`src/rtl/ysyx_22050854_axi_read_arbiter.sv`:
```
// ysyx_22050854_axi_read_arbiter: round-robin IFU/LSU arbiter sharing one AXI4 read port
module ysyx_22050854_axi_read_arbiter #(
  parameter int ADDR_W = 32,
  parameter int DATA_W = 64,
  parameter logic [3:0] IFU_ID = 4'b0001,
  parameter logic [3:0] LSU_ID = 4'b0010
) (
  input  logic              clock,
  input  logic              reset,
  input  logic              ifu_arvalid,
  output logic              ifu_arready,
  input  logic [ADDR_W-1:0] ifu_araddr,
  input  logic [7:0]        ifu_arlen,
  output logic              ifu_rvalid,
  input  logic              ifu_rready,
  output logic [DATA_W-1:0] ifu_rdata,
  output logic [1:0]        ifu_rresp,
  output logic              ifu_rlast,
  input  logic              lsu_arvalid,
  output logic              lsu_arready,
  input  logic [ADDR_W-1:0] lsu_araddr,
  input  logic [7:0]        lsu_arlen,
  output logic              lsu_rvalid,
  input  logic              lsu_rready,
  output logic [DATA_W-1:0] lsu_rdata,
  output logic [1:0]        lsu_rresp,
  output logic              lsu_rlast,
  output logic              m_arvalid,
  input  logic              m_arready,
  output logic [ADDR_W-1:0] m_araddr,
  output logic [3:0]        m_arid,
  output logic [7:0]        m_arlen,
  input  logic              m_rvalid,
  output logic              m_rready,
  input  logic [DATA_W-1:0] m_rdata,
  input  logic [1:0]        m_rresp,
  input  logic              m_rlast,
  input  logic [3:0]        m_rid,
  output logic              err
);
  localparam logic [1:0] IDLE = 2'd0;
  localparam logic [1:0] ADDR = 2'd1;
  localparam logic [1:0] DATA = 2'd2;
  logic [1:0]        r_state;
  logic              r_gnt;
  logic [ADDR_W-1:0] r_addr;
  logic [7:0]        r_len;
  logic [7:0]        r_cnt;
  logic [3:0]        r_id;
  logic              w_pick_lsu;
  logic              w_ifu;
  logic              w_lsu;
  logic              w_beat;
  logic              w_id_err;
  logic              w_len_err;
  logic [1:0]        w_resp;
  // r_gnt doubles as last_grant: it names the current owner and, once idle, the previous one
  always_comb begin
    w_pick_lsu = lsu_arvalid & (~ifu_arvalid | ~r_gnt);
    w_ifu      = (r_state == DATA) & ~r_gnt;
    w_lsu      = (r_state == DATA) & r_gnt;
    m_rready   = (w_ifu & ifu_rready) | (w_lsu & lsu_rready);
    w_beat     = m_rvalid & m_rready;
    w_id_err   = m_rid != r_id;
    w_len_err  = m_rlast ? (r_cnt != r_len) : (r_cnt == r_len);
    w_resp     = w_id_err ? 2'b10 : m_rresp;
  end
  assign m_arvalid   = r_state == ADDR;
  assign m_araddr    = r_addr;
  assign m_arid      = r_id;
  assign m_arlen     = r_len;
  assign ifu_arready = m_arvalid & ~r_gnt & m_arready;
  assign lsu_arready = m_arvalid & r_gnt & m_arready;
  assign ifu_rvalid  = w_ifu & m_rvalid;
  assign lsu_rvalid  = w_lsu & m_rvalid;
  assign ifu_rdata   = w_ifu ? m_rdata : '0;
  assign lsu_rdata   = w_lsu ? m_rdata : '0;
  assign ifu_rresp   = w_ifu ? w_resp : 2'b00;
  assign lsu_rresp   = w_lsu ? w_resp : 2'b00;
  assign ifu_rlast   = w_ifu & m_rlast;
  assign lsu_rlast   = w_lsu & m_rlast;
  assign err         = w_beat & (w_id_err | w_len_err);
  // grant in IDLE, issue AR in ADDR, count beats in DATA until the rlast handshake
  always_ff @(posedge clock) begin
    if (reset) begin
      r_state <= IDLE;
      r_gnt   <= 1'b1;
      r_addr  <= '0;
      r_len   <= '0;
      r_id    <= '0;
      r_cnt   <= '0;
    end else if (r_state == IDLE) begin
      if (ifu_arvalid | lsu_arvalid) begin
        r_state <= ADDR;
        r_gnt   <= w_pick_lsu;
        r_addr  <= w_pick_lsu ? lsu_araddr : ifu_araddr;
        r_len   <= w_pick_lsu ? lsu_arlen : ifu_arlen;
        r_id    <= w_pick_lsu ? LSU_ID : IFU_ID;
      end
    end else if (r_state == ADDR) begin
      if (m_arready) begin
        r_state <= DATA;
        r_cnt   <= '0;
      end
    end else if (r_state == DATA) begin
      if (w_beat) begin
        r_cnt <= r_cnt + 8'd1;
        if (m_rlast) r_state <= IDLE;
      end
    end else begin
      r_state <= IDLE;
    end
  end
endmodule

```
`config.mk`:
```
export PLATFORM = asap7
export DESIGN_NAME = ysyx_22050854_axi_read_arbiter
export DESIGN_NICKNAME = d
export VERILOG_FILES = /design/src/rtl/ysyx_22050854_axi_read_arbiter.sv
export SDC_FILE = /design/constraint.sdc
export NUM_CORES = 1
export LEC_CHECK = 0
export BUFFER_PORTS_ARGS = -buffer_cell BUFx2_ASAP7_75t_R
export CORE_ASPECT_RATIO = 1.2
export CORE_MARGIN = 0.75
export CORE_UTILIZATION = 45
export CORNER = TC
export DETAILED_ROUTE_END_ITERATION = 7
export PLACE_DENSITY = 0.95
export SETUP_SLACK_MARGIN = 50.0
export SYNTH_ARGS = -nofsm -noshare
export SYNTH_HDL_FRONTEND = slang
export SYNTH_SLANG_ARGS = --single-unit
```
`constraint.sdc`:
```
# times in ps, capacitances in fF
create_clock -name clock -period 610 [get_ports clock]
set_clock_uncertainty 20 [all_clocks]
set_input_delay 61 -clock clock [delete_from_list [all_inputs] [get_ports clock]]
set_output_delay 61 -clock clock [all_outputs]
set_load 1 [all_outputs]
```
==> flow_summary_export.csv, run 1 <==
group,metric,value,unit
final_layout,mostFrequentLayoutCell,"BUFx2",
worst_setup_path,rr_startpoint,"r_gnt$_SDFFE_PP1P_",
worst_setup_path,path_max_fanout,69,
die,rows,44,
hold_path,worst_hold_path_type,"input port to flop",
worst_setup_path,worst_setup_path_start_kind,"flop",
die,ios,344,
global_routing,grt_pass1_wl,2710,um
cts,clockBufferDepth,2,
global_routing,grt_max_degree,70,
yosys,ys_types,24,
yosys,ys_seq_area_frac,0.289,
yosys,yosysWarnings,1,
worst_setup_path,worstRegToRegCells,4,
yosys,yosys.area.top_type,"DFFHQNx1",
final_layout,drive_gt1_frac,0.708,
sta,final_max_slew_viol_count,0,
detailed_routing,drtIter0Drc,49,
yosys,synth_cells,470,
worst_setup_path,r2r_end,"m_araddr[17]$_SDFFE_PP0P_",
sta,hold_viol_final,0,
hold_path,hold_start,"reset",
worst_setup_path,worst_path_largest_cell_delay,70,ps
detailed_routing,wl,1770,um
detailed_routing,antenna_left,0,
sta,worst-slew-pin-transition,241,ps
final_layout,final_cell_mix,"BUFx2 (342), AND2x2 (142), DFFHQNx1 (53), INVx1 (52)",
cts,root_buffer,"BUFx4",
cts,numCtsBuffers,5,
cts,cts_max_level,2,
yosys,synth_area_leaders,"DFFHQNx1 (29%), AND2x2 (23%), AO22x1 (10%)",
cts,clkTransAtPathRegs,27,ps
cts,post_cts_resized,0,
final_layout,final_nets,949,
status,outcome,"finished, final reports clean",
placement,hpwl,1540,um
power_and_ir_drop,p_leak,84.3,nW
hold_path,min_path_cells,3,
global_routing,grt_usage,0.139,
cts,cts_tree,"done",
power_and_ir_drop,netSwitchingFraction,0.302,
yosys,syn_area,53.5,sq um
sta,setup_violations,0,
power_and_ir_drop,p_per_area,3510,nW/um^2
worst_setup_path,critPathKind,"flop to output pin",
worst_setup_path,crit_family,"buffers and inverters",
power_and_ir_drop,ir_drop,1.53,mV
final_layout,areaGrowthSynthToFinish,48.2,%
worst_setup_path,arrival,342,ps
sta,period_needed,423,ps
flow_run,drv_cap,0,
sta,rsz0062_at_grt,"false",
die,die_w,11.5,um
die,die_h,13.4,um
placement,dp.cells,870,
global_routing,grt_overflow_total,0,
die,core_area,118,sq um
sta,fin_crit_sh,0.694,
detailed_routing,vias,5310,
final_layout,diodes,0,
yosys,synth-seq-cells,53,
cts,insertion_delay,59,ps
worst_setup_path,path_cells,"INVx1, AND3x1, BUFx3, AND2x2, BUFx2",
yosys,netlist.area_leader.share,0.289,
sta,relSlewSlack,0.247,
sta,clock.fmax,2360,MHz
detailed_routing,drc_errors,0,
die,die-area,154,sq um
placement,port_buffers,341,
final_layout,finalNonFillerCells,878,
placement,place_congestion,0.619,
worst_setup_path,slowest_stage,"DFFHQNx1",
yosys,avgSynthCellArea,0.114,sq um
global_routing,grt_pass1_vias,5491,
worst_setup_path,cp-end-kind,"output pin",
power_and_ir_drop,pwr-share-comb,0.356,
worst_setup_path,worstPathRequired,529,ps
power_and_ir_drop,power_frac_clock,0.196,
sta,timing.setup.tns,0,ps
cts,clock_sinks,53,
die,start_util,0.453,
power_and_ir_drop,p_seq_frac,0.449,
detailed_routing,dr.pass1.iters,3,
worst_setup_path,path_buf_inv,3,
detailed_routing,wl_per_cell,2.01,um
worst_setup_path,r2r_setup_slack,253,ps
hold_path,min_to,"r_state[1]$_SDFFE_PP0P_",
power_and_ir_drop,p_int,0.000194,W
power_and_ir_drop,power,0.000278,W
power_and_ir_drop,p_switching,0.0000840,W
detailed_routing,vias_per_cell,6.05,
[sequential cells by signal, indices dropped and copies added (netlist names)]
| signal | cells |
|---|---|
| m_araddr | 32 |
| m_arlen | 8 |
| r_cnt | 8 |
| m_arid | 2 |
| r_state | 2 |
| r_gnt | 1 |
[through the flow]
stage	worst slack [ps]	hold WS (ps)	utilization	instance area [sq um]
final	187	10.8	0.671	79.2
after global routing	176	10.3	0.671	79.2
after CTS	197	10.5	0.671	79.2
after detailed placement	252	51.2	0.664	78.4
after global placement	254	50.6	0.664	78.4
after floorplan	311	35.7	-	53.5
[how the worst max path moves through the flow]
| stage | start | cells past startpoint | slack, ps | end |
|---|---|---|---|---|
| floorplan | r_cnt[2]$_SDFFE_PP0P_ | 5 | 311 | err |
| global placement | ifu_arvalid | 6 | 254 | m_araddr[14]$_SDFFE_PP0P_ |
| detailed placement | ifu_arvalid | 6 | 252 | m_araddr[17]$_SDFFE_PP0P_ |
| CTS | r_state[1]$_SDFFE_PP0P_ | 5 | 197 | ifu_rdata[57] |
| global route | r_state[1]$_SDFFE_PP0P_ | 5 | 176 | lsu_rdata[19] |
| finish | r_state[1]$_SDFFE_PP0P_ | 5 | 187 | lsu_rdata[19] |
[Yosys cell counts]
cell type  count
AND2x2       142
DFFHQNx1      53
INVx1         52
NOR2x1        46
OA21x2        46
AO22x1        41
BUFx2         28
AND3x1        10
AO21x1        10
XOR2x2         8
BUFx6f         6
OR3x1          4
XNOR2x2        4
AOI211x1       3
OR4x1          3
AND5x1         2
AOI21x1        2
NAND2x1        2
OA211x2        2
OR2x2          2
INVx4          1
NOR2x2         1
OR5x1          1
TIELOx1        1
[power by group through the flow]
stage	Combinational, W	Clock [W]	Sequential, W
6_report	0.0000989	0.0000543	0.000125
5_1_grt	0.000104	0.0000576	0.000125
4_1_cts	0.0000990	0.0000542	0.000125
3_5_place_dp	0.0000988	0	0.000129
3_3_place_gp	0.0000977	0	0.000129
2_1_floorplan	0.0000642	0	0.000127
[timing repair]
| item | CTS | global route |
|---|---|---|
| hold buffers | 1 | 0 |
| endpoints found under the hold margin | 2 | 0 |
| setup buffers | 0 | 0 |
[layout make-up]
class | instances | area [sq um]
Fill cell | 651 | 38.8
Inverter | 53 | 2.36
Tie cell | 2 | 0.0875
Clock inverter | 1 | 0.0729
Tap cell | 88 | 2.57
Multi-Input combinational cell | 329 | 32.7
Clock buffer | 6 | 0.714
Sequential cell | 53 | 15.5
Timing Repair Buffer | 346 | 25.3
[worst min-delay path, stage by stage]
cell	delay (ps)
BUFx2	14
BUFx2	21
AOI21x1	10
[cells by family after synthesis]
| logic type | synth area share |
|---|---|
| XOR/XNOR | 0.0360 |
| other | 0.000818 |
| flip-flops | 0.289 |
| AO/OA/AOI/OAI | 0.223 |
| AND/OR/NAND/NOR | 0.352 |
| buffers and inverters | 0.0987 |
[metal layers]
layer	part of all wire	wire length, um	global-route usage
M6	0	0	0
M4	0.20	357	0.119
M7	0	0	0
M5	0.071	125	0.0588
M3	0.42	746	0.253
M2	0.31	541	0.255
No activity file was read; power rests on OpenSTA's default activity.
==> run 2, diff against run 1 <==
--- a/config.mk
+++ b/config.mk
@@ -8,10 +8,10 @@
 export BUFFER_PORTS_ARGS = -buffer_cell BUFx2_ASAP7_75t_R
 export CORE_ASPECT_RATIO = 1.2
 export CORE_MARGIN = 0.75
-export CORE_UTILIZATION = 45
+export CORE_UTILIZATION = 42
 export CORNER = TC
 export DETAILED_ROUTE_END_ITERATION = 7
-export PLACE_DENSITY = 0.95
+export PLACE_DENSITY = 0.91
 export SETUP_SLACK_MARGIN = 50.0
 export SYNTH_ARGS = -nofsm -noshare
 export SYNTH_HDL_FRONTEND = slang
==> constraint.sdc (replaced) <==
# times in ps, capacitances in fF
create_clock -name clock -period 400 [get_ports clock]
set_clock_uncertainty 20 [all_clocks]
set_input_delay 40 -clock clock [delete_from_list [all_inputs] [get_ports clock]]
set_output_delay 40 -clock clock [all_outputs]
set_load 1 [all_outputs]
==> flow_summary_export.csv, run 2 (same netlist as run 1, synthesis figures left out) <==
group,metric,value,unit
placement,place_congestion,0.570,
final_layout,mostFrequentLayoutCell,"BUFx2",
cts,clkTransAtPathRegs,30,ps
cts,clockBufferDepth,2,
detailed_routing,drc_errors,0,
worst_setup_path,arrival,300,ps
power_and_ir_drop,p_seq_frac,0.423,
detailed_routing,antenna_left,0,
power_and_ir_drop,netSwitchingFraction,0.306,
die,rows,45,
worst_setup_path,worst_setup_path_start_kind,"flop",
power_and_ir_drop,p_per_area,5230,nW/um^2
die,core_area,125,sq um
final_layout,largest_reg_flops,32,
global_routing,grt_overflow_total,0,
flow_run,drv_cap,0,
status,outcome,"finished, final reports clean",
cts,cts_max_level,2,
detailed_routing,vias,5687,
worst_setup_path,path_max_fanout,2,
sta,hold_viol_final,0,
power_and_ir_drop,p_leak,92.0,nW
final_layout,areaGrowthSynthToFinish,59.4,%
sta,fin_crit_sh,0.900,
worst_setup_path,worstPathRequired,340,ps
detailed_routing,wl,1900,um
final_layout,fillers,651,
final_layout,multi_input_area,32.7,sq um
placement,pre_cts_slack,88.2,ps
placement,hpwl,1470,um
die,die_h,13.9,um
detailed_routing,wl_per_cell,2.00,um
cts,clock_sinks,53,
global_routing,grt_pass1_vias,5693,
power_and_ir_drop,p_int,0.000309,W
worst_setup_path,cp-end-kind,"output pin",
power_and_ir_drop,power_frac_clock,0.194,
die,start_util,0.429,
global_routing,grt_pass1_wl,2790,um
sta,worst-slew-pin-transition,108,ps
cts,root_buffer,"BUFx4",
sta,final_max_slew_viol_count,0,
sta,setup_slack,39.8,ps
die,die_w,11.8,um
final_layout,final_cell_mix,"BUFx2 (398), AND2x2 (142), DFFHQNx1 (53), INVx1 (52)",
die,ios,344,
detailed_routing,dr.pass1.iters,4,
cts,cts_tree,"done",
power_and_ir_drop,pwr-share-comb,0.383,
detailed_routing,vias_per_cell,5.97,
final_layout,final_nets,1021,
sta,setup_violations,0,
final_layout,drive_gt1_frac,0.733,
final_layout,regArea,15.5,sq um
power_and_ir_drop,ir_drop,2.27,mV
sta,period_needed,360,ps
final_layout,diodes,0,
global_routing,grt_usage,0.135,
cts,numCtsBuffers,5,
sta,timing.setup.tns,0,ps
sta,clock.fmax,2780,MHz
hold_path,worst_hold_path_type,"input port to flop",
sta,relSlewSlack,0.662,
die,die-area,164,sq um
cts,insertion_delay,59,ps
sta,rsz0062_at_grt,"true",
power_and_ir_drop,p_switching,0.000136,W
worst_setup_path,critPathKind,"flop to output pin",
placement,port_buffers,341,
global_routing,grt_max_degree,70,
detailed_routing,drtIter0Drc,90,
[run 2: cell count changes in the layout (fill, tap and decap cells not counted), sizes merged]
cell  previous run  this run
INV             54        55
BUF            352       424
[run 2: stage by stage]
| stage | hold slack, ps | utilization | std cells | area (sq um) | power, W |
|---|---|---|---|---|---|
| after detailed placement | 41.0 | 0.632 | 873 | 78.7 | 0.000348 |
| final | 0.736 | 0.684 | 953 | 85.2 | 0.000446 |
| after global placement | 40.3 | 0.632 | 873 | 78.7 | 0.000346 |
| after floorplan | 14.7 | - | 471 | 53.5 | 0.000292 |
| after global routing | -0.390 | 0.684 | 953 | 85.2 | 0.000459 |
| after CTS | 0.0601 | 0.677 | 943 | 84.4 | 0.000442 |
[run 2: power by group through the flow]
stage	sequential, W	combinational [W]	clock (W)
detailed placement	0.000196	0.000152	0
finish	0.000189	0.000171	0.0000863
global placement	0.000196	0.000150	0
global route	0.000189	0.000179	0.0000905
floorplan	0.000194	0.0000978	0
CTS	0.000189	0.000167	0.0000863
[run 2: what timing repair did]
| action | 4_1_cts | 5_1_grt |
|---|---|---|
| gates cloned | 1 | 0 |
| endpoints found under the hold margin | 41 | 9 |
| endpoints found under the setup margin | 115 | 83 |
| hold buffers | 51 | 9 |
| resized for setup | 7 | 2 |
| pin swaps | 1 | 4 |
| setup buffers | 10 | 1 |
[run 2: per-layer routing]
metal,vias to the layer above,wire length (um),track usage
M1,2282,-,-
M2,2714,581,0.255
M3,534,805,0.251
M4,157,375,0.103
M5,0,139,0.0571
M6,0,0,0
M7,-,0,0
[run 2: area by class of cell]
cell class / instances / share of cell area
Multi-Input combinational cell: 329 / 0.384
Tap cell: 90 / 0.0308
Clock inverter: 2 / 0.00171
Tie cell: 2 / 0.00103
Sequential cell: 53 / 0.181
Inverter: 53 / 0.0277
Clock buffer: 6 / 0.00838
Timing Repair Buffer: 418 / 0.365
[run 2: critical path: stages, from the launching register on]
cell and delay, ps:
DFFHQNx1 61, XOR2x2 32, OR4x1 38, OR5x1 41, XNOR2x2 28, OA21x2 23
BUFx3 18
[run 2: path summary, 6_finish.rpt]
kind                                    end  cells after the start  slack [ps]                 startpoint
setup / recovery                        err                      6          40    m_arlen[2]$_SDFFE_PP0P_
hold / removal    m_araddr[30]$_SDFFE_PP0P_                      3         0.7             lsu_araddr[30]
setup reg to reg  m_araddr[23]$_SDFFE_PP0P_                      7          66         r_gnt$_SDFFE_PP1P_
hold reg to reg   m_araddr[31]$_SDFFE_PP0P_                      2          56  m_araddr[31]$_SDFFE_PP0P_
==> run 3, diff against run 2 <==
==> constraint.sdc (replaced) <==
# times in ps, capacitances in fF
create_clock -name clock -period 400 [get_ports clock]
set_clock_uncertainty 20 [all_clocks]
set_input_delay 20 -clock clock [delete_from_list [all_inputs] [get_ports clock]]
set_output_delay 20 -clock clock [all_outputs]
set_load 1 [all_outputs]
==> flow_summary_export.csv, run 3 (same netlist as run 1, synthesis figures left out) <==
group,metric,value,unit
cts,insertion_delay,60,ps
die,die-area,164,sq um
power_and_ir_drop,power_frac_clock,0.187,
power_and_ir_drop,netSwitchingFraction,0.307,
hold_path,worst_hold_path_type,"input port to flop",
placement,hpwl,1460,um
sta,fin_crit_sh,0.865,
final_layout,largest_reg_flops,32,
worst_setup_path,path_cells,"XOR2x2, OR4x1, OR5x1, XNOR2x2, OA21x2, BUFx2",
final_layout,finalNonFillerCells,1055,
cts,root_buffer,"BUFx4",
global_routing,grt_pass1_vias,6295,
cts,cts_max_level,2,
worst_setup_path,path_buf_inv,1,
placement,place_congestion,0.583,
final_layout,final_cell_mix,"BUFx2 (508), AND2x2 (142), DFFHQNx1 (53), INVx1 (52)",
final_layout,final_nets,1123,
power_and_ir_drop,p_seq_frac,0.395,
worst_setup_path,critPathKind,"flop to output pin",
status,outcome,"finished, final reports clean",
final_layout,drive_gt1_frac,0.762,
sta,setup_violations,0,
sta,hold_viol_final,0,
detailed_routing,antenna_left,0,
global_routing,grt_overflow_total,0,
final_layout,fin_area,92.4,sq um
worst_setup_path,path_max_fanout,3,
die,die_h,13.9,um
power_and_ir_drop,ir_drop,2.63,mV
sta,setup_slack,53.9,ps
power_and_ir_drop,p_leak,99.7,nW
final_layout,areaGrowthSynthToFinish,72.9,%
worst_setup_path,worst_path_largest_cell_delay,67,ps
final_layout,fillers,538,
placement,pre_cts_slack,94.7,ps
final_layout,final_util,0.742,
worst_setup_path,slowest_stage,"DFFHQNx1",
power_and_ir_drop,pwr-share-comb,0.418,
cts,numCtsBuffers,5,
sta,clock.fmax,2890,MHz
placement,dp.cells,874,
sta,period_needed,346,ps
global_routing,grt_usage,0.151,
cts,clock_sinks,53,
sta,final_max_slew_viol_count,0,
global_routing,grt_max_degree,70,
worst_setup_path,cp-end-kind,"output pin",
cts,cts_tree,"done",
die,core_area,125,sq um
worst_setup_path,worstPathRequired,360,ps
detailed_routing,wl,2100,um
flow_run,drv_cap,0,
die,start_util,0.429,
final_layout,mostFrequentLayoutCell,"BUFx2",
detailed_routing,drc_errors,0,
detailed_routing,vias,6189,
sta,timing.setup.tns,0,ps
cts,clkTransAtPathRegs,29,ps
sta,relSlewSlack,0.623,
worst_setup_path,arrival,306,ps
global_routing,grt_pass1_wl,3120,um
detailed_routing,dr.pass1.iters,6,
sta,rsz0062_at_grt,"true",
worst_setup_path,worst_setup_path_start_kind,"flop",
detailed_routing,wl_per_cell,1.99,um
worst_setup_path,crit_family,"simple AND/OR/NAND/NOR gates",
placement,port_buffers,341,
cts,clockBufferDepth,2,
sta,worst-slew-pin-transition,121,ps
power_and_ir_drop,p_switching,0.000148,W
die,rows,45,
final_layout,diodes,0,
detailed_routing,vias_per_cell,5.87,
detailed_routing,drtIter0Drc,43,
power_and_ir_drop,p_per_area,5200,nW/um^2
power_and_ir_drop,p_int,0.000333,W
placement,placed_area,78.7,sq um
die,die_w,11.8,um
die,ios,344,
## run 3: power by group through the flow
stage	clock network [W]	logic (W)	registers (W)
2_1_floorplan	0	0.0000978	0.000194
3_3_place_gp	0	0.000150	0.000196
3_5_place_dp	0	0.000152	0.000196
4_1_cts	0.0000908	0.000195	0.000190
5_1_grt	0.0000938	0.000210	0.000191
6_report	0.0000901	0.000201	0.000190
## run 3: repair_timing
action	in CTS	in global routing
endpoints found under the setup margin	70	96
endpoints found under the hold margin	45	0
setup buffers	5	2
pin swaps	0	1
gates resized for setup	3	3
hold buffers	166	0
## run 3: worst paths after layout
path | to | startpoint | cells after the start | slack, ps
hold reg to reg | m_arid[0]$_SDFFE_PP0P_ | m_arid[0]$_SDFFE_PP0P_ | 1 | 47
setup reg to reg | m_araddr[3]$_SDFFE_PP0P_ | r_state[0]$_SDFFE_PP0P_ | 7 | 64
setup / recovery | err | r_cnt[7]$_SDFFE_PP0P_ | 6 | 54
hold / removal | r_state[0]$_SDFFE_PP0P_ | m_arready | 5 | 3
## run 3: per-stage QoR
stage               hold WS (ps)  total power (W)
floorplan                  -5.29         0.000292
global placement            24.1         0.000346
detailed placement          24.3         0.000348
CTS                         1.37         0.000475
global route               0.966         0.000495
finish                      3.13         0.000481
## run 3: layout make-up
cell class | instances | area, sq um | area share
Timing Repair Buffer | 520 | 38.3 | 0.414
Tap cell | 90 | 2.62 | 0.0284
Inverter | 53 | 2.36 | 0.0256
Clock inverter | 1 | 0.117 | 0.00126
Tie cell | 2 | 0.0875 | 0.000946
Sequential cell | 53 | 15.5 | 0.167
Multi-Input combinational cell | 329 | 32.7 | 0.354
Clock buffer | 7 | 0.787 | 0.00852
## run 3: metal layers
layer	routed length [um]	vias to the layer above	track usage	part of all wire
M2	635	2960	0.279	0.30
M3	944	583	0.302	0.45
M1	-	2486	-	-
M4	375	160	0.100	0.18
M7	0	-	0	0
M5	141	0	0.0583	0.067
M6	0	0	0	0
## run 3: worst register-to-register path, stage by stage, from the launching register on
cell and delay (ps):
DFFHQNx1 79, OA211x2 59, INVx4 13, NOR2x2 43
AO22x1 58, BUFx2 21, OA21x2 23, BUFx2 20
